$ cat config.mk
export PLATFORM = asap7
export DESIGN_NAME = sync_filter_multi
export DESIGN_NICKNAME = d
export VERILOG_FILES = /design/src/rtl/sync_filter_multi.sv
export SDC_FILE = /design/constraint.sdc
export NUM_CORES = 1
export LEC_CHECK = 0
export ABC_AREA = 1
export BUFFER_PORTS_ARGS = -buffer_cell BUFx2_ASAP7_75t_R
export CELL_PAD_IN_SITES_DETAIL_PLACEMENT = 0
export CELL_PAD_IN_SITES_GLOBAL_PLACEMENT = 2
export CORE_MARGIN = 1.5
export CORE_UTILIZATION = 38
export CORNER = TC
export CTS_CLUSTER_SIZE = 10
export DETAILED_ROUTE_END_ITERATION = 8
export HOLD_SLACK_MARGIN = 6.0
export PLACE_DENSITY = 0.8
export SYNTH_ARGS = -nofsm -noshare
export SYNTH_HDL_FRONTEND = slang
export SYNTH_SLANG_ARGS = --single-unit
$ cat constraint.sdc
# times in ps, capacitances in fF
create_clock -name CLK -period 179 [get_ports CLK]
set_clock_uncertainty 15 [all_clocks]
set_input_delay 8.95 -clock CLK [delete_from_list [all_inputs] [get_ports CLK]]
set_output_delay 8.95 -clock CLK [all_outputs]
set_load 1 [all_outputs]
$ cat src/rtl/sync_filter_multi.sv
// Multi-channel synchroniser for asynchronous inputs entering the CLK domain.
// Each channel has a flip-flop chain, a consecutive-sample glitch filter and registered edge pulses.
module sync_filter_multi #(
    parameter int              WIDTH    = 4,
    parameter int              STAGES   = 2,
    parameter int              FILT_LEN = 3,
    parameter logic [WIDTH-1:0] INIT    = {WIDTH{1'b0}}
) (
    input  logic             CLK,
    input  logic             aclr_i,
    input  logic [WIDTH-1:0] async_in,
    input  logic             filt_bypass,
    output logic [WIDTH-1:0] sync_raw,
    output logic [WIDTH-1:0] sync_out,
    output logic [WIDTH-1:0] rise,
    output logic [WIDTH-1:0] fall
);

    localparam int              CW      = (FILT_LEN > 1) ? $clog2(FILT_LEN) : 1;
    localparam logic [CW-1:0]   CNT_MAX = CW'(FILT_LEN - 1);

    generate
        if (STAGES < 2) begin : g_bad_stages
            $error("sync_filter_multi: STAGES must be at least 2");
        end
        if (FILT_LEN < 1 || FILT_LEN > 256) begin : g_bad_filt
            $error("sync_filter_multi: FILT_LEN must be in 1..256");
        end
    endgenerate

    logic [WIDTH-1:0] stage [STAGES];
    logic [CW-1:0]    cnt     [WIDTH];
    logic [CW-1:0]    cnt_nxt [WIDTH];
    logic [WIDTH-1:0] out_nxt;

    // Plain flop chain: only stage[0] can go metastable, nothing sits between stages.
    always_ff @(posedge CLK or posedge aclr_i) begin
        if (aclr_i) begin
            for (int n = 0; n < STAGES; n++) begin
                stage[n] <= INIT;
            end
        end else begin
            stage[0] <= async_in;
            for (int n = 1; n < STAGES; n++) begin
                stage[n] <= stage[n-1];
            end
        end
    end

    assign sync_raw = stage[STAGES-1];

    always_comb begin
        out_nxt = sync_out;
        for (int i = 0; i < WIDTH; i++) begin
            cnt_nxt[i] = '0;
            if (filt_bypass) begin
                out_nxt[i] = sync_raw[i];
            end else if (sync_raw[i] != sync_out[i]) begin
                if (cnt[i] == CNT_MAX) begin
                    out_nxt[i] = sync_raw[i];
                end else begin
                    cnt_nxt[i] = cnt[i] + CW'(1);
                end
            end
        end
    end

    // Edge pulses are registered from the next-state value so they align with the sync_out update.
    always_ff @(posedge CLK or posedge aclr_i) begin
        if (aclr_i) begin
            sync_out <= INIT;
            rise     <= '0;
            fall     <= '0;
            for (int i = 0; i < WIDTH; i++) begin
                cnt[i] <= '0;
            end
        end else begin
            sync_out <= out_nxt;
            rise     <= out_nxt & ~sync_out;
            fall     <= ~out_nxt & sync_out;
            for (int i = 0; i < WIDTH; i++) begin
                cnt[i] <= cnt_nxt[i];
            end
        end
    end

endmodule

==> summary.md, run 1 <==
| Metric | Value |
|---|---|
| Synth top area cells | `DFFASRHQNx1, NOR3x1, INVx1, NAND2x2, NAND2x1` |
| R2R depth | `5` |
| Critical path class | `reg2out` |
| Final Hold Viols | `0` |
| Inserted Diodes | `0` |
| Crit path max-delay cell type | `DFFASRHQNx1` |
| Drc violations | `0` |
| Row count | `25` |
| Slew Limit Fails | `0` |
| GRT Util Overall | `4.042%` |
| Post-Synthesis Cells | `111` |
| Tcrit/Tclk final | `101.5%` |
| Max Fclk | `5.507 GHz` |
| Critical Path Start Type | `flip-flop` |
| Post-route setup slack | `-2.600 ps` |
| Layout Cells excl Fill | `265` |
| CP Capture Type | `output pin` |
| Status | `finished, violations left` |
| Share of cells above drive strength 1 | `48.37%` |
| Most common cell after layout, fill and taps aside | `BUFx2` |
| Failing checks | `negative setup slack` |
| Synth Register Bits | `28` |
| H-tree Lvls | `1` |
| # setup viols final | `9` |
| Die width | `9.947 µm` |
| Placed insts | `209` |
| Post-synthesis simple-gate area fraction | `24.17%` |
| Worst slew pin tran | `82.51 ps` |
| Max VDD drop | `2.943 mV` |
| Largest net degree at the start of global routing | `29` |
| Critical Path AT | `158 ps` |
| Vias per inst | `4.694` |
| Post-synth cell types | `16` |
| Worst path required time | `155 ps` |
| Ports | `23` |
| Final setup TNS | `-10.89 ps` |
| Initial DRC count | `29` |
| XOR/XNOR share of the synthesized area | `2.623%` |
| PortBufs | `22` |
| Share of the synthesized area in the top cell type | `57.87%` |
| TritonCTS Buffers | `3` |
| Post-DP HPWL | `206.4 µm` |
| Unrepaired setup endpoints after global routing | `true` |
| Synth warn | `1` |
| Mapped cell area | `18.34 µm²` |
| Die footprint | `98.94 µm²` |
| Most frequent cells in the layout | `BUFx2, BUFx3, DFFASRHQNx1, TIEHIx1, INVx1` |
| Seq/Total Area, Yosys | `57.87%` |
| Adder-cell share of the synthesized area | `0%` |
| Number of global-route vias before repair | `1223` |
| Compound-gate portion of the synthesized area | `5.087%` |
| DRT Wirelength | `299 µm` |
| DR vias | `1244` |
| Final #Nets | `224` |
| TritonCTS clock tree | `done` |
| Die Y | `9.947 µm` |
| Starting density of the core | `39.31%` |
| CP cell instances | `INVx2, BUFx3` |
| First-pass GRT wire length | `517 µm` |
| Post-route ant nets | `0` |
| Core Area | `46.66 µm²` |
| Overall power | `328.7 µW` |
| Setup WS pre-CTS | `5.760 ps` |
| Clock Root Buffer | `BUFx2` |
| Synth Area per Inst | `0.1652 µm²` |
| CTS sink cnt | `28` |
| Relative slew slack | `74.22%` |
| Largest family of logic cells by synthesized area | `simple AND/OR/NAND/NOR gates` |
| Final Wtd Congestion | `0.4762` |
| Layout Area Growth over Synthesis | `48.80%` |
| Power per cell area | `12040 mW/mm²` |
| CP max stage delay | `74 ps` |
| Worst skew pair latency | `51 ps` |
| First drt pass iteration count | `2` |
| Leakage power | `0.01699 µW` |
| Reg clk slew, reported paths | `45 ps` |
| Routed wire length per instance | `1.128 µm` |
| Gr ovfl total | `0` |
| Worst Path Max Fanout | `2` |
| Max-Cap Viols | `0` |
| Final min period | `181.6 ps` |
| Hold Path Depth | `7` |
| Clock Tree Buf Depth | `2` |
| Area leader, netlist | `DFFASRHQNx1` |
| HP Class | `in2reg` |
==> critical path: cells and delay by family (launching register included) <==
family / cells / cell delay [ps]
DFF: 1 / 74
buffers and inverters: 2 / 33
==> metrics by stage <==
stage / utilization (%) / hold slack, ps / area (µm²)
2_1_floorplan: - / -16.43 / 19.52
3_3_place_gp: 48.22 / -0.5730 / 22.50
3_5_place_dp: 48.22 / -0.5682 / 22.50
4_1_cts: 56.69 / 12.71 / 26.45
5_1_grt: 58.50 / 13.49 / 27.29
6_report: 58.50 / 12.84 / 27.29
==> cells in the mapped netlist, drive strengths merged <==
cell and instances:
NOR3 12, AND2 1, TIEHI 1, AOI21 4, OR3 2, XNOR2 3, NAND2 17, DFFASRHQN 28
OAI21 4, NOR2 4, INV 30, BUF 5
==> registers in the layout, summed over array words and instances (netlist names) <==
signal    cells
sync_raw      4
cnt           8
rise          4
fall          4
stage         4
sync_out      4
==> area by class of cell <==
| class | count | area, µm² |
|---|---|---|
| clock buffers | 3 | 0.2187 |
| tie cells | 28 | 1.225 |
| fillers | 239 | 19.36 |
| repair buffers | 79 | 6.328 |
| multi-input cells | 47 | 5.963 |
| well taps | 50 | 1.458 |
| inverters | 30 | 1.487 |
| flip-flops and latches | 28 | 10.61 |
==> metal layers <==
layer  track usage (%)  vias up  wire length [µm]
M5               1.702        0                10
M4               1.438       15                23
M1                   -      499                 -
M3               8.862       55               161
M2               7.567      675               104
M7                   0        -                 0
M6                   0        0                 0
==> power by group <==
part | internal [µW] | leakage (µW) | switching (µW)
logic | 53.1 | 0.0122 | 53.1
registers | 144 | 0.00455 | 9.30
clock network | 17.7 | 0.000205 | 51.5
total | 215 | 0.0170 | 114
==> final timing paths <==
| kind | startpoint | to | slack, ps |
|---|---|---|---|
| worst max-delay path | sync_raw[0]$_DFF_PP0_ | sync_raw[0] | -3 |
| min in group asynchronous | aclr_i | cnt[7]$_DFF_PP0_ | 15 |
| max in group asynchronous | aclr_i | stage[7]$_DFF_PP0_ | 103 |
| worst min register to register | stage[4]$_DFF_PP0_ | sync_raw[0]$_DFF_PP0_ | 30 |
| worst max register to register | sync_out[3]$_DFF_PP0_ | cnt[1]$_DFF_PP0_ | -1 |
| worst min-delay path | filt_bypass | sync_out[0]$_DFF_PP0_ | 13 |
==> cell families after synthesis <==
family          after synthesis
xor+xnor                      3
flops                        28
simple gates                 36
other cells                   1
compound gates                8
buf+inv                      35
==> timing repair <==
| item | 4_1_cts | 5_1_grt |
|---|---|---|
| hold buffers | 26 | 0 |
| setup buffers | 18 | 9 |
| gates resized for setup | 15 | 1 |
| setup endpoints to repair | 8 | 17 |
| endpoints found under the hold margin | 52 | 0 |
| pin swaps | 0 | 1 |
(Power assumes the default switching activity.)
==> run 2, diff against run 1 <==
--- a/config.mk
+++ b/config.mk
@@ -14,8 +14,8 @@
 export CORNER = TC
 export CTS_CLUSTER_SIZE = 10
 export DETAILED_ROUTE_END_ITERATION = 8
-export HOLD_SLACK_MARGIN = 6.0
 export PLACE_DENSITY = 0.8
+export SKIP_LAST_GASP = 1
 export SYNTH_ARGS = -nofsm -noshare
 export SYNTH_HDL_FRONTEND = slang
 export SYNTH_SLANG_ARGS = --single-unit
==> summary.md, run 2 (synthesis results as in run 1) <==
| Metric | Value |
|---|---|
| Status | `finished, violations left` |
| Failing checks | `negative hold slack, negative setup slack` |
| Max Fclk | `5.475 GHz` |
| Reg clk slew, reported paths | `45 ps` |
| Starting density of the core | `39.31%` |
| Routed wire length per instance | `1.127 µm` |
| H-tree Lvls | `1` |
| Final setup TNS | `-12.55 ps` |
| Vias per inst | `4.635` |
| # setup viols final | `9` |
| Layout Area Growth over Synthesis | `46.50%` |
| DR vias | `1205` |
| Final min period | `182.7 ps` |
| Worst slew pin tran | `82.19 ps` |
| CTS sink cnt | `28` |
| PortBufs | `22` |
| Most frequent cells in the layout | `BUFx3, BUFx2, DFFASRHQNx1, TIEHIx1, INVx1` |
| Row count | `25` |
| Max-Cap Viols | `0` |
| Initial DRC count | `28` |
| Clock Tree Buf Depth | `2` |
| Max VDD drop | `2.931 mV` |
| R2R Setup Slk | `-1 ps` |
| Final #Nets | `219` |
| Worst flop-to-flop path startpoint | `sync_out[3]$_DFF_PP0_` |
| First drt pass iteration count | `2` |
| Critical path class | `reg2out` |
| Clock Root Buffer | `BUFx2` |
| RR Endpoint | `cnt[1]$_DFF_PP0_` |
| Sequential power share | `47.0%` |
| Relative slew slack | `74.32%` |
| Drc violations | `0` |
| Die Y | `9.947 µm` |
| First-pass GRT wire length | `508 µm` |
| HP Class | `in2async` |
| Inserted Diodes | `0` |
| Largest net degree at the start of global routing | `29` |
| Int Pwr | `213.3 µW` |
| Clock power share | `21.2%` |
| Sw Ratio | `34.66%` |
| R2R depth | `5` |
| Post-DP HPWL | `206.4 µm` |
| Combinational share of power | `31.8%` |
| Hold Slack | `-0.2780 ps` |
| Number of global-route vias before repair | `1197` |
| Worst Path Max Fanout | `2` |
| Reg with most FFs | `cnt` |
| DRT Wirelength | `293 µm` |
| Die footprint | `98.94 µm²` |
| Core Area | `46.66 µm²` |
| Die width | `9.947 µm` |
| TritonCTS clock tree | `done` |
| Tcrit/Tclk final | `102.0%` |
| GRT Util Overall | `3.971%` |
| Footprint of the multi-input gates | `5.905 µm²` |
| Leakage power | `0.01659 µW` |
| Most common cell after layout, fill and taps aside | `BUFx3` |
| Worst path required time | `155 ps` |
| Ports | `23` |
| Share of cells above drive strength 1 | `46.67%` |
| TritonCTS Buffers | `3` |
| Slew Limit Fails | `0` |
| Final Wtd Congestion | `0.4762` |
| Register area | `10.61 µm²` |
| Filler cells | `246` |
| Final Hold Viols | `2` |
| Switching power | `113.2 µW` |
| Flip-flop count of the largest register after layout | `8` |
| Worst skew pair latency | `50 ps` |
| Critical Path AT | `159 ps` |
| Unrepaired setup endpoints after global routing | `true` |
| Post-route ant nets | `0` |
| Gr ovfl total | `0` |
| Post-route setup slack | `-3.653 ps` |
| CP Capture Type | `output pin` |
| Critical Path Start Type | `flip-flop` |
| Power per cell area | `12150 mW/mm²` |
-- run 2: changes by cell type in the layout (fill, tap and decap cells not counted) --
cell,delta
BUFx2,-5
NAND2x2,-1
NAND2x1,+1
-- run 2: how the worst max path moves through the flow --
stage                               start               endpoint  slack, ps  depth (start not counted)
floorplan                cnt[7]$_DFF_PP0_  sync_out[0]$_DFF_PP0_         10                          4
global placement         cnt[1]$_DFF_PP0_  sync_out[3]$_DFF_PP0_          7                          4
detailed placement       cnt[1]$_DFF_PP0_  sync_out[3]$_DFF_PP0_          6                          4
CTS                 sync_out[2]$_DFF_PP0_            sync_out[2]         -4                          2
global route        sync_raw[0]$_DFF_PP0_            sync_raw[0]         -9                          2
finish              sync_raw[0]$_DFF_PP0_            sync_raw[0]         -4                          2
-- run 2: timing repair --
| action | 4_1_cts | 5_1_grt |
|---|---|---|
| hold buffers | 21 | 0 |
| setup buffers | 18 | 9 |
| gates resized for setup | 14 | 1 |
| pin swaps | 0 | 1 |
| endpoints found under the hold margin | 52 | 0 |
| setup endpoints to repair | 8 | 17 |
-- run 2: layer usage --
layer	up-vias	global-route usage, %	routed length [µm]
M1	489	-	-
M2	651	7.532	103
M3	50	8.580	155
M4	15	1.438	22
M5	0	1.702	11
M6	0	0	0
M7	-	0	0
-- run 2: final cells by class --
type / instances / share of cell area (%)
tie cells: 28 / 4.558
flip-flops and latches: 28 / 39.50
clock buffers: 3 / 0.8139
well taps: 50 / 5.426
inverters: 30 / 5.534
repair buffers: 74 / 22.19
multi-input cells: 47 / 21.98
-- run 2: power by group through the flow --
stage	registers [µW]	clock network [µW]	logic [µW]
final	153	69.2	104
after global placement	159	0	69.1
after CTS	153	70.9	96.2
after floorplan	159	0	55.1
after detailed placement	160	0	70.0
after global routing	154	74.7	110
-- run 2: metrics by stage --
step                      instances  util [%]  area (µm²)  total power [µW]  worst slack [ps]
after floorplan                 138         -       19.52             214.4             10.32
after global placement          209     48.22       22.50             228.5             7.357
after detailed placement        209     48.22       22.50             229.8             5.760
after CTS                       251     55.78       26.03             320.5            -3.824
after global routing            260     57.59       26.87             338.7            -8.874
final                           260     57.59       26.87             326.5            -3.653
-- run 2: worst max-delay path, cell delays in order, from the launching register on --
cell and delay, ps:
DFFASRHQNx1 75, INVx2 14, BUFx3 19
==> run 3, diff against run 2 <==
--- a/config.mk
+++ b/config.mk
@@ -10,11 +10,11 @@
 export CELL_PAD_IN_SITES_DETAIL_PLACEMENT = 0
 export CELL_PAD_IN_SITES_GLOBAL_PLACEMENT = 2
 export CORE_MARGIN = 1.5
-export CORE_UTILIZATION = 38
+export CORE_UTILIZATION = 35
 export CORNER = TC
 export CTS_CLUSTER_SIZE = 10
 export DETAILED_ROUTE_END_ITERATION = 8
-export PLACE_DENSITY = 0.8
+export PLACE_DENSITY = 0.77
 export SKIP_LAST_GASP = 1
 export SYNTH_ARGS = -nofsm -noshare
 export SYNTH_HDL_FRONTEND = slang
==> constraint.sdc (replaced) <==
# times in ps, capacitances in fF
create_clock -name CLK -period 150 [get_ports CLK]
set_clock_uncertainty 15 [all_clocks]
set_input_delay 7.5 -clock CLK [delete_from_list [all_inputs] [get_ports CLK]]
set_output_delay 7.5 -clock CLK [all_outputs]
set_load 1 [all_outputs]
==> summary.md, run 3 (synthesis results as in run 1) <==
| Metric | Value |
|---|---|
| First-pass GRT wire length | `563 µm` |
| Reg clk slew, reported paths | `49 ps` |
| Final Wtd Congestion | `0.5022` |
| Slew Limit Fails | `0` |
| Failing checks | `negative setup slack` |
| Worst path required time | `128 ps` |
| Flip-flop count of the largest register after layout | `8` |
| Core Area | `50.42 µm²` |
| Initial DRC count | `17` |
| Worst Path Max Fanout | `2` |
| Number of global-route vias before repair | `1389` |
| Final Hold Viols | `0` |
| Sw Ratio | `34.78%` |
| Vias per inst | `4.537` |
| Switching power | `149.9 µW` |
| CP Capture Type | `output pin` |
| # setup viols final | `36` |
| Int Pwr | `281.1 µW` |
| Starting density of the core | `36.38%` |
| Critical path class | `reg2out` |
| Inserted Diodes | `0` |
| Most frequent cells in the layout | `BUFx3, BUFx2, DFFASRHQNx1, TIEHIx1, INVx1` |
| Most frequent cell on the critical path | `BUFx6f` |
| Final min period | `200.8 ps` |
| Clock Root Buffer | `BUFx2` |
| HP Class | `in2reg` |
| Max-Cap Viols | `0` |
| GRT Util Overall | `4.260%` |
| Die Y | `10.24 µm` |
| Clock Tree Buf Depth | `2` |
| Post-route ant nets | `0` |
| Row count | `26` |
| DRT Wirelength | `334 µm` |
| Combinational share of power | `36.6%` |
| Die width | `10.24 µm` |
| Post-DP HPWL | `227.1 µm` |
| Critical Path Source | `sync_out[3]$_DFF_PP0_` |
| R2R depth | `6` |
| CP cell instances | `INVx2, BUFx6f, BUFx6f` |
| Overall power | `431.1 µW` |
| Worst slew pin tran | `85.24 ps` |
| CP max stage delay | `75 ps` |
| TritonCTS clock tree | `done` |
| Die footprint | `104.8 µm²` |
| CTS sink cnt | `28` |
| Post-route setup slack | `-50.76 ps` |
| Filler cells | `255` |
| H-tree Lvls | `1` |
| PortBufs | `22` |
| First drt pass iteration count | `2` |
| Routed wire length per instance | `1.189 µm` |
| Unrepaired setup endpoints after global routing | `true` |
| Critical Path AT | `178 ps` |
| Worst skew pair latency | `53 ps` |
| Sequential power share | `42.3%` |
| Layout Area Growth over Synthesis | `61.92%` |
| Most common cell after layout, fill and taps aside | `BUFx3` |
| HP Start | `filt_bypass` |
| Reg with most FFs | `cnt` |
| Ports | `23` |
| Max Fclk | `4.981 GHz` |
| Drc violations | `0` |
| Hold Path Depth | `7` |
| Status | `finished, violations left` |
| Leakage power | `0.02080 µW` |
| DR vias | `1275` |
| Share of cells above drive strength 1 | `54.15%` |
| Power per cell area | `14520 mW/mm²` |
| Final #Nets | `237` |
| Crit path max-delay cell type | `DFFASRHQNx1` |
| Critical Path Start Type | `flip-flop` |
| Largest net degree at the start of global routing | `29` |
| TritonCTS Buffers | `3` |
| Worst flop-to-flop path startpoint | `sync_out[3]$_DFF_PP0_` |
| Tcrit/Tclk final | `133.8%` |
| Fin util | `58.91%` |
| R2R Setup Slk | `-38 ps` |
| Clock power share | `21.2%` |
| Max VDD drop | `4.114 mV` |
| Gr ovfl total | `0` |
| Relative slew slack | `73.36%` |
run 3: cell types whose count changed in the layout (fill, tap and decap cells not counted), sizes merged:
| cell | before | now |
|---|---|---|
| BUF | 77 | 95 |
| INV | 30 | 31 |
run 3: worst paths after layout:
kind	endpoint
min in group asynchronous	stage[4]$_DFF_PP0_
min	sync_out[3]$_DFF_PP0_
min reg2reg	sync_raw[2]$_DFF_PP0_
max	sync_out[3]
max reg2reg	sync_out[3]$_DFF_PP0_
max in group asynchronous	stage[5]$_DFF_PP0_
run 3: cell type report:
type | count | area (µm²) | share of cell area [%]
Inverter | 30 | 1.516 | 5.106
Timing Repair Buffer | 92 | 8.281 | 27.88
Tie cell | 28 | 1.225 | 4.124
Tap cell | 52 | 1.516 | 5.106
Multi-Input combinational cell | 47 | 6.255 | 21.06
Clock buffer | 3 | 0.2187 | 0.7364
Sequential cell | 28 | 10.61 | 35.74
Clock inverter | 1 | 0.07290 | 0.2455
run 3: power by group through the flow:
stage          Clock, µW  Sequential [µW]  Combinational, µW
3_5_place_dp           0              189               99.3
6_report            91.2              182                158
3_3_place_gp           0              189               97.2
2_1_floorplan          0              190               65.6
4_1_cts             94.0              182                147
5_1_grt             98.8              183                165
run 3: worst max-delay path, delay by kind of cell (launching register included):
family,cells,cell delay [ps]
DFF,1,75
buffers and inverters,3,50
run 3: stage by stage:
step,TNS (ps),area (µm²),hold slack (ps),setup WS (ps),instances
floorplan,-213.5,19.54,-17.88,-16.16,138
global placement,-148.3,23.71,-2.080,-12.54,224
detailed placement,-191.3,23.71,-2.019,-16.88,224
CTS,-885.6,28.82,7.844,-51.44,274
global route,-1072,29.70,8.528,-56.74,281
finish,-867.4,29.70,8.317,-50.76,281
run 3: per-layer routing:
| metal | vias up | GRT usage, % | routed length (µm) |
|---|---|---|---|
| M7 | - | 0 | 0 |
| M6 | 0 | 0 | 0 |
| M5 | 0 | 1.774 | 17 |
| M4 | 16 | 1.393 | 18 |
| M3 | 47 | 10.06 | 193 |
| M2 | 686 | 7.269 | 104 |
| M1 | 526 | - | - |
run 3: repair_timing:
item,CTS,global route
hold buffers,26,0
hold endpoints to repair,52,0
gates resized for setup,36,7
endpoints found under the setup margin,36,36
pin swaps,5,11
setup buffers,20,13
